<file path="config.mk">
export PLATFORM = ihp-sg13g2
export DESIGN_NAME = h14tx_island_sched_flat
export DESIGN_NICKNAME = d
export VERILOG_FILES = /design/src/rtl/h14tx_island_sched_if.sv /design/src/rtl/h14tx_island_sched.sv /design/src/flat_wrapper.sv
export SDC_FILE = /design/constraint.sdc
export NUM_CORES = 1
export LEC_CHECK = 0
export BUFFER_PORTS_ARGS = -buffer_cell sg13g2_buf_1
export CAP_MARGIN = 15
export CORE_ASPECT_RATIO = 1.25
export CORE_MARGIN = 20
export CORE_UTILIZATION = 36
export CTS_BUF_LIST = sg13g2_buf_16
export CTS_CLUSTER_DIAMETER = 50
export DETAILED_ROUTE_END_ITERATION = 16
export SYNTH_ARGS = -nofsm -noshare
export SYNTH_HDL_FRONTEND = slang
export SYNTH_SLANG_ARGS = --single-unit
</file>
<file path="constraint.sdc">
create_clock -name i_pixel_clk -period 1.85 [get_ports i_pixel_clk]
set_clock_uncertainty 0.2 [all_clocks]
set_input_delay 0.185 -clock i_pixel_clk [delete_from_list [all_inputs] [get_ports i_pixel_clk]]
set_output_delay 0.185 -clock i_pixel_clk [all_outputs]
set_load 0.01 [all_outputs]
</file>
<file path="src/rtl/h14tx_island_sched_if.sv">
// Scheduler-side bundle: line timing and packet requests in, period
// sequence and grants out toward the TMDS encoder and packet sources.
interface h14tx_island_sched_if #(
  parameter int NumReq = 4
);
  localparam int SelW = (NumReq > 1) ? $clog2(NumReq) : 1;

  logic              de;
  logic [11:0]       blank_len;
  logic [NumReq-1:0] req;
  logic [NumReq-1:0] grant;
  logic [SelW-1:0]   pkt_sel;
  logic [4:0]        pkt_word;
  logic [1:0]        period;
  logic              island_active;

  // Timing generator / packet sources side
  modport master (
    output de, blank_len, req,
    input  grant, pkt_sel, pkt_word, period, island_active
  );

  // Scheduler side
  modport slave (
    input  de, blank_len, req,
    output grant, pkt_sel, pkt_word, period, island_active
  );
endinterface

</file>
<file path="src/rtl/h14tx_island_sched.sv">
// Data-island scheduler: per blanking interval decides how many 32-pixel
// packets fit, grants requesters round-robin and sequences the periods.
//
// state      | meaning
// S_IDLE     | active video, waiting for the de falling edge
// S_WAIT     | blanking, counting down to the preamble start pixel
// S_PREAMBLE | 8 preamble pixels
// S_LGUARD   | 2 leading guard-band pixels
// S_DATA     | 32 pixels per packet, n packets back to back
// S_TGUARD   | 2 trailing guard-band pixels
// S_DONE     | rest of blanking in CTRL, waiting for de
module h14tx_island_sched #(
  parameter int NumReq      = 4,
  parameter int MaxPackets  = 2,
  parameter int IslandStart = 10,
  parameter int MinTail     = 12
) (
  input  logic                 i_pixel_clk,
  input  logic                 i_rst,
  h14tx_island_sched_if.slave  bus
);
  localparam int SelW = (NumReq > 1) ? $clog2(NumReq) : 1;
  // preamble + both guard pairs = 12 pixels of island overhead
  localparam logic signed [12:0] FitOffset = 13'(IslandStart + 12 + MinTail);

  typedef enum logic [2:0] {
    S_IDLE, S_WAIT, S_PREAMBLE, S_LGUARD, S_DATA, S_TGUARD, S_DONE
  } state_t;

  state_t              r_state, w_state;
  logic                r_de_q;
  logic [11:0]         r_tmr, w_tmr;
  logic [4:0]          r_pkt_left, w_pkt_left;
  logic [NumReq-1:0]   r_pend, w_pend;
  logic [SelW-1:0]     r_rr_ptr, w_rr_ptr;
  logic [NumReq-1:0]   r_grant, w_grant;
  logic [SelW-1:0]     r_pkt_sel, w_pkt_sel;
  logic [4:0]          r_pkt_word, w_pkt_word;
  logic [1:0]          r_period, w_period;
  logic                r_island, w_island;

  logic                w_fall;
  logic                w_new_pkt;
  logic signed [12:0]  w_fit_raw;
  logic [6:0]          w_fit;
  logic [3:0]          w_pop;
  logic [7:0]          w_n;
  logic [NumReq-1:0]   w_rot;
  logic [SelW-1:0]     w_off;
  logic [SelW:0]       w_sum;
  logic [SelW-1:0]     w_sel;
  logic [SelW-1:0]     w_rr_inc;

  assign w_fall    = !bus.de && r_de_q;
  assign w_fit_raw = $signed({1'b0, bus.blank_len}) - FitOffset;
  assign w_fit     = w_fit_raw[12] ? 7'd0 : 7'(w_fit_raw >>> 5);

  // Count requests present at the snapshot pixel
  always_comb begin
    w_pop = '0;
    for (int i = 0; i < NumReq; i++) w_pop = w_pop + {3'b000, bus.req[i]};
  end

  // Packets this line: min(requests, MaxPackets, what fits before the tail)
  always_comb begin
    w_n = {4'b0000, w_pop};
    if (w_n > 8'(MaxPackets)) w_n = 8'(MaxPackets);
    if (w_n > {1'b0, w_fit})  w_n = {1'b0, w_fit};
  end

  // Round-robin pick: first pending bit at or after rr_ptr, with wrap
  assign w_rot = NumReq'({r_pend, r_pend} >> r_rr_ptr);
  always_comb begin
    w_off = '0;
    for (int i = NumReq - 1; i >= 0; i--) begin
      if (w_rot[i]) w_off = SelW'(i);
    end
  end
  assign w_sum    = {1'b0, r_rr_ptr} + {1'b0, w_off};
  assign w_sel    = (w_sum >= (SelW+1)'(NumReq)) ? SelW'(w_sum - (SelW+1)'(NumReq))
                                                 : SelW'(w_sum);
  assign w_rr_inc = (w_sel == SelW'(NumReq - 1)) ? '0 : w_sel + SelW'(1);

  // Next state, phase timer and the registered output values
  always_comb begin
    w_state    = r_state;
    w_tmr      = r_tmr;
    w_pkt_left = r_pkt_left;
    w_pend     = r_pend;
    w_new_pkt  = 1'b0;
    w_rr_ptr   = r_rr_ptr;
    w_grant    = '0;
    w_pkt_sel  = r_pkt_sel;
    w_pkt_word = '0;
    w_period   = 2'd0;
    w_island   = 1'b0;

    case (r_state)
      S_IDLE: begin
        if (w_fall) begin
          w_pend     = bus.req;
          w_pkt_left = w_n[4:0] - 5'd1;
          if (w_n == 8'd0) begin
            w_state = S_DONE;
          end else if (IslandStart == 0) begin
            w_state = S_PREAMBLE;
            w_tmr   = 12'd7;
          end else begin
            w_state = S_WAIT;
            w_tmr   = 12'(IslandStart - 1);
          end
        end
      end
      S_WAIT: begin
        if (r_tmr == '0) begin
          w_state = S_PREAMBLE;
          w_tmr   = 12'd7;
        end else w_tmr = r_tmr - 12'd1;
      end
      S_PREAMBLE: begin
        if (r_tmr == '0) begin
          w_state = S_LGUARD;
          w_tmr   = 12'd1;
        end else w_tmr = r_tmr - 12'd1;
      end
      S_LGUARD: begin
        if (r_tmr == '0) begin
          w_state   = S_DATA;
          w_tmr     = 12'd31;
          w_new_pkt = 1'b1;
        end else w_tmr = r_tmr - 12'd1;
      end
      S_DATA: begin
        if (r_tmr == '0) begin
          if (r_pkt_left == '0) begin
            w_state = S_TGUARD;
            w_tmr   = 12'd1;
          end else begin
            w_pkt_left = r_pkt_left - 5'd1;
            w_tmr      = 12'd31;
            w_new_pkt  = 1'b1;
          end
        end else w_tmr = r_tmr - 12'd1;
      end
      S_TGUARD: begin
        if (r_tmr == '0) w_state = S_DONE;
        else             w_tmr   = r_tmr - 12'd1;
      end
      S_DONE: begin
        if (bus.de) w_state = S_IDLE;
      end
      default: w_state = S_IDLE;
    endcase

    // de high mid-island aborts the line; nothing more is granted
    if (bus.de) begin
      w_state   = S_IDLE;
      w_new_pkt = 1'b0;
    end

    if (w_new_pkt) begin
      w_grant   = NumReq'(1) << w_sel;
      w_pend    = w_pend & ~w_grant;
      w_rr_ptr  = w_rr_inc;
      w_pkt_sel = w_sel;
    end

    case (w_state)
      S_PREAMBLE: begin w_period = 2'd1; w_island = 1'b1; end
      S_LGUARD:   begin w_period = 2'd2; w_island = 1'b1; end
      S_DATA:     begin w_period = 2'd3; w_island = 1'b1; end
      S_TGUARD:   begin w_period = 2'd2; w_island = 1'b1; end
      default:    begin w_period = 2'd0; w_island = 1'b0; end
    endcase
    if (w_state == S_DATA) w_pkt_word = 5'd31 - w_tmr[4:0];
  end

  // State, line bookkeeping and output registers
  always_ff @(posedge i_pixel_clk or posedge i_rst) begin
    if (i_rst) begin
      r_state    <= S_IDLE;
      r_de_q     <= 1'b0;
      r_tmr      <= '0;
      r_pkt_left <= '0;
      r_pend     <= '0;
      r_rr_ptr   <= '0;
      r_grant    <= '0;
      r_pkt_sel  <= '0;
      r_pkt_word <= '0;
      r_period   <= 2'd0;
      r_island   <= 1'b0;
    end else begin
      r_state    <= w_state;
      r_de_q     <= bus.de;
      r_tmr      <= w_tmr;
      r_pkt_left <= w_pkt_left;
      r_pend     <= w_pend;
      r_rr_ptr   <= w_rr_ptr;
      r_grant    <= w_grant;
      r_pkt_sel  <= w_pkt_sel;
      r_pkt_word <= w_pkt_word;
      r_period   <= w_period;
      r_island   <= w_island;
    end
  end

  assign bus.grant         = r_grant;
  assign bus.pkt_sel       = r_pkt_sel;
  assign bus.pkt_word      = r_pkt_word;
  assign bus.period        = r_period;
  assign bus.island_active = r_island;
endmodule

</file>
<file path="src/flat_wrapper.sv">
// flat-port wrapper written by rule: the top's interface ports become plain ports
module h14tx_island_sched_flat 
#(
  parameter int NumReq      = 4,
  parameter int MaxPackets  = 2,
  parameter int IslandStart = 10,
  parameter int MinTail     = 12
)
  (i_pixel_clk, i_rst, bus_de, bus_blank_len, bus_req, bus_grant, bus_pkt_sel, bus_pkt_word, bus_period, bus_island_active);
  h14tx_island_sched_if #(.NumReq(NumReq)) bus_i ();
  input  logic i_pixel_clk;
  input  logic i_rst;
  input wire logic [$bits(bus_i.de)-1:0] bus_de;
  input wire logic [$bits(bus_i.blank_len)-1:0] bus_blank_len;
  input wire logic [$bits(bus_i.req)-1:0] bus_req;
  output wire logic [$bits(bus_i.grant)-1:0] bus_grant;
  output wire logic [$bits(bus_i.pkt_sel)-1:0] bus_pkt_sel;
  output wire logic [$bits(bus_i.pkt_word)-1:0] bus_pkt_word;
  output wire logic [$bits(bus_i.period)-1:0] bus_period;
  output wire logic [$bits(bus_i.island_active)-1:0] bus_island_active;
  assign bus_i.de = bus_de;
  assign bus_i.blank_len = bus_blank_len;
  assign bus_i.req = bus_req;
  assign bus_grant = bus_i.grant;
  assign bus_pkt_sel = bus_i.pkt_sel;
  assign bus_pkt_word = bus_i.pkt_word;
  assign bus_period = bus_i.period;
  assign bus_island_active = bus_i.island_active;
  h14tx_island_sched #(.NumReq(NumReq), .MaxPackets(MaxPackets), .IslandStart(IslandStart), .MinTail(MinTail)) u_core (.i_pixel_clk(i_pixel_clk), .i_rst(i_rst), .bus(bus_i));
endmodule
</file>
Word-level counts from Yosys, hierarchy flattened
Index checks and enable logic that the tools add are counted.
W data, S select, Z words.

operators by class
  equality and inequality tests = 16
  reductions and logical operators = 12
  bitwise operators = 2
  shifts and indexed selects = 2
  mux-type cells = 44
  $add $sub $neg = 11
  magnitude comparators = 3

operator list
  operator                 number
  $mux W12                 7
  $pmux W12 S6             1
  $mux W3                  9
  $mux W5                  5
  $pmux W3 S7              1
  $mux W4                  5
  $eq A3 B3 Y1 const B     5
  $mux W7                  2
  $sub A12 B6 Y13 const B  1
  $eq A3 B2 Y1 const B     4
  $logic_not A12 Y1        1
  $mux W2                  6
  $sub A12 B1 Y12 const B  1
  $pmux W5 S2              1
  $sub A5 B1 Y5 const B    2
  $add A4 B1 Y4            2
  $logic_not A8 Y1         1
  $reduce_and A4 Y1        2
  $shr A8 B2 Y4            1
  $gt A4 B7 Y1             1
  $ne A2 B2 Y1 const B     3
  $pmux W2 S3              1
  $reduce_bool A6 Y1       1
  $logic_not A5 Y1         1
  other kinds (21)         26

word-level totals
  word-level logic and storage cells = 102
  bits in registers = 41
  output and inout port bits = 14

Depth between registers and ports, before layout
Gate-level depths: netlist (run 1).

  depth after elaboration = 15
  mapped depth = 8
  depth with buffers taken out = 6

Worst setup path before layout (run 1)
Ideal clock, no wire load.

  path type = reg-to-reg
  from = reg u_core.r_tmr[0]
  to = reg u_core.r_pkt_left[2]
  arrival = 1.247 ns
  buffers on the path = 1
  slack = 0.279 ns
  stages on the path, launching flop included = 8
  clock period less this slack = 1.571 ns
  path through = dfrbpq_1 nor4_2 and3_1 buf_8 nand4_1 nor3_2 mux2_1 nor2_1

on the way
  longest elaborated chain between the ends = 3

RTL lines
  what                                RTL line                   RTL
  start: declaration                  h14tx_island_sched.sv:32   logic [11:0] r_tmr, w_tmr;
  start signal: assignment            h14tx_island_sched.sv:195  r_tmr <= w_tmr;
  $logic_not A12 Y1                   h14tx_island_sched.sv:134  if (r_tmr == '0) begin
  $ne A2 B1 Y1 (no source line)       n/a
  $reduce_and A4 Y1 (no source line)  n/a
  end signal: assignment              h14tx_island_sched.sv:196  r_pkt_left <= w_pkt_left;
  end: declaration                    h14tx_island_sched.sv:33   logic [4:0] r_pkt_left, w_pkt_left;

No other way between the ends.
A chain may end at the register's enable or synchronous reset.

Final worst setup path (run 1)
  from = reg u_core.r_tmr[6]
  to = reg u_core.r_pkt_word[4] (netlist: u_core.bus.pkt_word[4])

on the way
  longest elaborated chain between the ends = 6
  elaborated cells on any way between the ends = 17
  classes of those cells = add/sub (1); eq/ne (1); mux (14); reduce/logical (1)

RTL lines
  what                                                                   RTL line                   RTL
  $logic_not A12 Y1 *                                                    n/a
  parallel branches: the longest is 4 deep, another holds $sub A5 B5 Y5  n/a
  $mux W5 *                                                              h14tx_island_sched.sv:175  if (w_state == S_DATA) w_pkt_word = 5'd31 - w_tmr[4:0];
  via u_core.w_pkt_word[4]                                               h14tx_island_sched.sv:38   logic [4:0] r_pkt_word, w_pkt_word;
  end signal: assignment                                                 h14tx_island_sched.sv:201  r_pkt_word <= w_pkt_word;
  end: declaration                                                       h14tx_island_sched.sv:38

Mark *: on every way through the listed nets, which the timed path passes. The select of a mux whose other input is x is not followed.

==> reports/qor_table.md, run 1 <==
| Group | Quantity | This run |
|---|---|---|
| run status | Result of the run | finished clean |
| worst setup path | Ordered cell list for the critical path | nor4_1 > nand3_1 > buf_4 > buf_1 > nor3_1 > nor3_1 > a21oi_1 > and4_1 |
| sta | Transition time at the pin with the least slew margin | 283 ps |
| finish | Final design utilization | 44.0% |
| worst setup path | Startpoint type of the worst setup path | flip-flop |
| worst setup path | Highest-delay cell along the critical path | sg13g2_nor4_1 |
| global route | First-pass GRT wire length | 14,100 um |
| route | DRT Metal2 WL | 5240 um |
| sta | Fin. Hold Viols | 0 |
| die | Core Region | 0.0121 mm^2 |
| synthesis | Synth cell count leaders | 41 x sg13g2_dfrbpq_1, 38 x sg13g2_o21ai_1, 31 x sg13g2_nand2_1, 31 x sg13g2_nor2_1, 27 x sg13g2_a21oi_1 |
| sta | Relative max-transition margin | 88.7% |
| global route | Number of global-route vias before repair | 2,299 |
| cts | Num CTS Buffers | 9 |
| die | DIE HEIGHT | 165 um |
| die | Tapcell count | 0 |
| synthesis | Number of distinct library cells after synthesis | 34 |
| sta | Unrepaired setup endpoints after global routing | false |
| route | Number of DRC violations after detailed routing | 0 |
| finish | Final net count | 394 |
| global route | Initial antenna violation count | 0 |
| cts | Clk buf depth | 2 |
| synthesis | Number of synthesis warnings | 1 |
| synthesis | Synthesized area | 0.00453 mm^2 |
| synthesis | Nets in the synthesized netlist | 335 |
| worst setup path | Required @ worst endpoint | 1690 ps |
| placement | Buffers on Ports | 31 |
| cts | Count of H-tree levels built during CTS | 3 |
| synthesis | Commonest register cell after synthesis | sg13g2_dfrbpq_1 |
| cts | Sinks on Clock Net | 41 |
| sta | Shortest period the worst path allows | 1700 ps |
| synthesis | Avg Synthesized Cell Area | 14.3 um^2 |
| route | Initial detailed-routing violation count | 191 |
| route | DR WL/cell | 23.3 um |
| route | Via count normalized by instance count | 6.41 |
| synthesis | Biggest area contributors in the synthesized netlist | sg13g2_dfrbpq_1 44%, sg13g2_o21ai_1 7.6%, sg13g2_a21oi_1 5.4% |
| power and ir drop | Worst voltage drop across the vdd grid | 0.00643 V |
| route | First-pass iteration count of the detailed router | 4 |
| synthesis | FF+latch count, synth | 41 |
| sta | Final Max Tran Viols | 0 |
| synthesis | Synth top area share | 44.3% |
| finish | Number of antenna diodes | 0 |
| power and ir drop | Power density of the placed cells | 636 mW/mm^2 |
| sta | Timing-limited maximum frequency | 588 MHz |
| route | Total routed wirelength | 8860 um |
| finish | Layout overhead on the synthesized area | 17.3% |
| route | Metal4 layer wire length in the routed design | 424 um |
| sta | Setup TNS | 0 ps |
| worst setup path | Arrival time reported for the critical path endpoint | 1540 ps |
| cts | Number of buffers inserted by hold repair at cts | 0 |
| worst setup path | Crit end category | flip-flop |
| die | Starting density of the core | 37.5% |
| placement | Gpl congestion | 0.467 |
| synthesis | Most common cell in the netlist | sg13g2_dfrbpq_1 |
| synthesis | Mapped Cells | 316 |
| job | Number of max-cap violations | 0 |
| min path | Class of the most critical hold timing path | primary input to flip-flop |
| synthesis | Synth area leader | sg13g2_dfrbpq_1 |
| route | Metal3 layer wire length in the routed design | 3200 um |
| sta | Final period util | 92.0% |
| cts | Quantity of gates resized following cts | 0 |
| global route | Overflow left after global routing | 0 |
| worst setup path | Most frequent CP cell | sg13g2_nor3_1 |
| route | Routed vias | 2,437 |
| die | Total die area | 0.0232 mm^2 |
| global route | All-layer global routing usage | 5.45% |
| synthesis | Share of the yosys chip area belonging to registers | 44.3% |
| cts | Clock-pin slew on the worst setup and hold paths | 20 ps |
| worst setup path | Delay contributed by the slowest stage of the critical path | 270 ps |
| die | Horiz. Die Dim | 140 um |
| worst setup path | Peak fanout along the critical path | 5 |
| route | Number of nets still failing antenna checks after routing | 0 |
| finish | Share of cells above drive strength 1 | 5.26% |
| placement | Post-detail-place hpwl | 7010 um |
| cts | Clock Root Buffer | sg13g2_buf_16 |
| finish | Fill cell instance count of the final layout | 745 |
| worst setup path | Classification of the worst setup path | flip-flop to flip-flop |
| die | Row cnt | 32 |
| sta | Max-fanout violation count | 0 |
| global route | Pin count of the biggest net entering global routing | 9 |
| cts | Clock tree from TritonCTS | done |
| cts | Count of buffers added by post-CTS timing repair for setup | 0 |
| power and ir drop | Leakage | 447 nW |
| sta | Setup-failing EPs final | 0 |
| die | I/O pin cnt | 33 |
| cts | Clock latency of the later-clocked register in the worst-skew pair | 160 ps |
-- report_power, final --
group	switching (W)	internal (W)
clock network	0.000292	0.000717
registers	0.000105	0.00143
logic	0.000510	0.000321
total	0.000907	0.00247
-- final timing paths --
path | start | end | slack (ps) | cells after the start
max | u_core.r_tmr[6] | u_core.bus.pkt_word[4] | 150 | 8
min | bus_req[1] | u_core.r_pend[1] | 20 | 3
max reg2reg | u_core.r_tmr[6] | u_core.bus.pkt_word[4] | 150 | 8
min reg2reg | u_core.bus.pkt_sel[1] | u_core.bus.pkt_sel[1] | 100 | 2
max in group asynchronous | i_rst | u_core.r_tmr[7] | 940 | 4
min in group asynchronous | i_rst | u_core.bus.grant[0] | 140 | 2
-- layer usage --
metal	GRT usage, %	vias to the layer above	part of all wire, %
Metal5	0	-	0
Metal4	0	0	4.8
Metal3	7.06	74	36
Metal2	16.0	1111	59
Metal1	-	1252	-
-- cell usage in the layout, fill, tap and decap left out, types with 7 or more instances in the layout --
cell type and n:
sg13g2_o21ai_1 38, sg13g2_a21oi_1 27, sg13g2_and2_1 10, sg13g2_nor2_1 31, sg13g2_nor3_1 12, sg13g2_a21o_1 7, sg13g2_a221oi_1 8, sg13g2_nor2b_1 8
sg13g2_inv_1 33, sg13g2_nand2_1 31, sg13g2_nand2b_1 7, sg13g2_buf_1 59, sg13g2_dfrbpq_1 41, sg13g2_a22oi_1 9, sg13g2_nand3_1 8, sg13g2_buf_16 9
-- logic make-up after synthesis --
kind of cell	Yosys count	share of synthesized area, %
compound gates	90	20.0
mux	4	1.60
buf+inv	42	6.29
flops	41	44.3
simple gates	137	27.1
xor+xnor	2	0.641
-- area by class of cell --
class | instances | area (um^2) | share of cell area, %
Sequential cell | 41 | 2010 | 37.8
Multi-Input combinational cell | 233 | 2240 | 42.1
Timing Repair Buffer | 64 | 479 | 9.02
Clock inverter | 7 | 38.1 | 0.717
Clock buffer | 9 | 408 | 7.68
Inverter | 26 | 142 | 2.66
-- worst max-delay path, delay by kind of cell (launching register included) --
kind	cells	cell delay, ps
and+or+nand+nor	5	850
buffers and inverters	2	230
DFF	1	180
AOI/OAI and AO/OA	1	120
-- registers in the layout, summed over array words and instances, names as in the netlist --
signal,count
u_core.bus.grant,4
u_core.bus.island_active,1
u_core.bus.period,2
u_core.bus.pkt_sel,2
u_core.bus.pkt_word,5
u_core.r_de_q,1
u_core.r_pend,4
u_core.r_pkt_left,5
u_core.r_rr_ptr,2
u_core.r_state,3
u_core.r_tmr,12
-- through the flow --
step,cells,instance area (um^2),hold WS [ps],total power [W],worst slack (ps)
after floorplan,316,4530,17.2,0.00215,279
after global placement,363,4850,89.8,0.00234,163
after detailed placement,363,4850,95.5,0.00236,129
after CTS,379,5300,3.55,0.00338,107
after global routing,380,5310,20.2,0.00354,28.9
final,380,5310,20.5,0.00338,148
No activity file was read; power rests on OpenSTA's default activity.
==> run 2: changes to the inputs <==
SLEW_MARGIN = 20   (was unset)
clock period = 1.5 ns   (was 1.85 ns; I/O delays follow)
==> reports/qor_table.md, run 2 (same netlist as run 1, synthesis figures left out) <==
| Group | Quantity | This run |
|---|---|---|
| cts | Num CTS Buffers | 9 |
| sta | Final period util | 105% |
| job | Number of max-cap violations | 0 |
| min path | Worst min-delay path endpoint | u_core.r_de_q |
| cts | Count of H-tree levels built during CTS | 3 |
| global route | Initial antenna violation count | 0 |
| sta | Transition time at the pin with the least slew margin | 267 ps |
| global route | Number of global-route vias before repair | 2,458 |
| cts | Clock tree from TritonCTS | done |
| sta | Setup-failing EPs final | 18 |
| sta | Relative max-transition margin | 89.3% |
| worst setup path | Launch point of the worst reg-to-reg path | u_core.r_tmr[0] |
| worst setup path | Delay contributed by the slowest stage of the critical path | 230 ps |
| die | DIE HEIGHT | 165 um |
| finish | Multi-input gate area | 0.00234 mm^2 |
| sta | Final Max Tran Viols | 0 |
| global route | Overflow left after global routing | 0 |
| route | First-pass iteration count of the detailed router | 4 |
| power and ir drop | Power density of the placed cells | 752 mW/mm^2 |
| finish | Flip-flop count of the largest register, all copies and words added | 12 |
| route | DR WL/cell | 22.1 um |
| die | I/O pin cnt | 33 |
| run status | Result of the run | finished with violations |
| worst setup path | Worst R2R End | u_core.bus.period[0] |
| finish | Top register by number of flip-flops | u_core.r_tmr |
| route | Initial detailed-routing violation count | 166 |
| run status | Violations in the final reports | setup timing |
| route | Number of DRC violations after detailed routing | 0 |
| finish | Most frequent standard cell in the layout excluding fill and tap cells | sg13g2_buf_1 |
| die | Row cnt | 32 |
| placement | Gpl congestion | 0.465 |
| finish | FF+latch area | 0.00201 mm^2 |
| min path | Startpoint of the tightest hold check path | bus_de |
| finish | Final net count | 444 |
| sta | Setup TNS | -729 ps |
| cts | Clock Root Buffer | sg13g2_buf_16 |
| sta | Fin. Hold Viols | 0 |
| finish | Share of cells above drive strength 1 | 11.9% |
| cts | Clock-pin slew on the worst setup and hold paths | 20 ps |
| route | Metal3 layer wire length in the routed design | 3120 um |
| worst setup path | Logic depth of the worst register-to-register path | 8 |
| sta | Max-fanout violation count | 0 |
| worst setup path | Highest-delay cell along the critical path | sg13g2_nor4_2 |
| finish | Fill cell instance count of the final layout | 721 |
| finish | Number of antenna diodes | 0 |
| die | Tapcell count | 0 |
| worst setup path | Peak fanout along the critical path | 6 |
| placement | Post-detail-place hpwl | 7190 um |
| sta | Shortest period the worst path allows | 1580 ps |
| power and ir drop | Worst voltage drop across the vdd grid | 0.00993 V |
| worst setup path | Register-to-register setup slack | -80 ps |
| die | Starting density of the core | 37.5% |
| cts | Clock latency of the later-clocked register in the worst-skew pair | 160 ps |
| worst setup path | Ordered cell list for the critical path | nor4_2 > and3_2 > buf_8 > nand3_1 > buf_1 > a21o_1 > a21oi_2 > and2_1 |
| sta | Timing-limited maximum frequency | 633 MHz |
| min path | Cell depth of the worst hold path | 2 |
| global route | First-pass GRT wire length | 15,000 um |
| sta | Unrepaired setup endpoints after global routing | true |
| die | Horiz. Die Dim | 140 um |
| route | DRT Metal2 WL | 5680 um |
| worst setup path | Arrival time reported for the critical path endpoint | 1430 ps |
| sta | Worst Setup Slack, final | -80.5 ps |
| route | Routed vias | 2,583 |
| min path | Class of the most critical hold timing path | primary input to flip-flop |
| finish | Commonest non-fill, non-tap cells in the layout | 99 x sg13g2_buf_1, 39 x sg13g2_dfrbpq_1, 38 x sg13g2_o21ai_1 |
| worst setup path | Startpoint type of the worst setup path | flip-flop |
| worst setup path | Required @ worst endpoint | 1350 ps |
| die | Core Region | 0.0121 mm^2 |
| finish | Layout overhead on the synthesized area | 29.5% |
| cts | Sinks on Clock Net | 41 |
| route | Metal4 layer wire length in the routed design | 717 um |
| power and ir drop | Leakage | 421 nW |
| power and ir drop | Total design power | 0.00441 W |
| global route | Pin count of the biggest net entering global routing | 9 |
| route | Via count normalized by instance count | 6.01 |
| route | Total routed wirelength | 9520 um |
| die | Total die area | 0.0232 mm^2 |
| placement | Buffers on Ports | 31 |
| global route | All-layer global routing usage | 5.84% |
| worst setup path | Crit end category | flip-flop |
| cts | Clk buf depth | 2 |
| worst setup path | Classification of the worst setup path | flip-flop to flip-flop |
| route | Number of nets still failing antenna checks after routing | 0 |
[run 2: cell types whose count changed in the layout (fill, tap and decap cells not counted), moves of 3 or more]
cell / delta
sg13g2_nor2_2: +4
sg13g2_buf_2: +3
sg13g2_a21oi_1: -7
sg13g2_a21oi_2: +7
sg13g2_buf_1: +40
sg13g2_nor2_1: -4
sg13g2_buf_8: +3
[run 2: layout make-up]
cell class / instances / share of cell area (%)
Multi-Input combinational cell: 233 / 39.8
Clock buffer: 9 / 6.96
Inverter: 26 / 2.44
Sequential cell: 41 / 34.3
Timing Repair Buffer: 114 / 15.8
Clock inverter: 7 / 0.650
[run 2: through the flow]
step / std cells / util (%) / instance area, um^2 / setup slack (ps) / hold slack [ps]
5_1_grt: 430 / 48.6 / 5870 / -183 / 62.4
4_1_cts: 426 / 47.7 / 5760 / -68.4 / 44.0
3_3_place_gp: 394 / 42.6 / 5140 / -64.3 / 88.8
2_1_floorplan: 316 / - / 4540 / -57.6 / -17.8
6_report: 430 / 48.6 / 5870 / -80.5 / 59.1
3_5_place_dp: 394 / 42.6 / 5140 / -80.4 / 98.6
[run 2: critical path, delay by kind of cell (launching register included)]
| kind | cells | cell delay, ps |
|---|---|---|
| simple gates | 4 | 690 |
| compound gates | 2 | 190 |
| buf+inv | 2 | 210 |
| flops | 1 | 180 |
[run 2: worst max path at each step]
stage | startpoint | endpoint | slack, ps | depth (start not counted)
after floorplan | u_core.r_tmr[1] | u_core.r_pkt_left[2] | -60 | 7
after global placement | u_core.r_tmr[4] | u_core.bus.pkt_word[1] | -60 | 8
after detailed placement | u_core.r_tmr[1] | u_core.bus.pkt_word[0] | -80 | 7
after CTS | u_core.r_tmr[0] | u_core.bus.pkt_word[0] | -70 | 7
after global routing | u_core.r_tmr[0] | u_core.r_pkt_left[2] | -180 | 8
final | u_core.r_tmr[0] | u_core.bus.period[0] | -80 | 8
[run 2: repair_timing]
item / 4_1_cts / 5_1_grt
resized for setup: 8 / 17
pin swaps: 9 / 16
hold buffers: 2 / 0
setup endpoints to repair: 18 / 39
endpoints found under the hold margin: 2 / 0
setup buffers: 16 / 6
[run 2: routing by layer]
| metal | vias to the layer above | global-route usage, % | part of all wire [%] |
|---|---|---|---|
| Metal1 | 1360 | - | - |
| Metal4 | 0 | 0.476 | 7.5 |
| Metal2 | 1114 | 17.6 | 60 |
| Metal3 | 109 | 6.91 | 33 |
| Metal5 | - | 0 | 0 |
[run 2: power by group]
group | internal (W) | total (W) | switching (W)
clock network | 0.000884 | 0.00125 | 0.000368
registers | 0.00177 | 0.00188 | 0.000114
logic | 0.000539 | 0.00127 | 0.000736
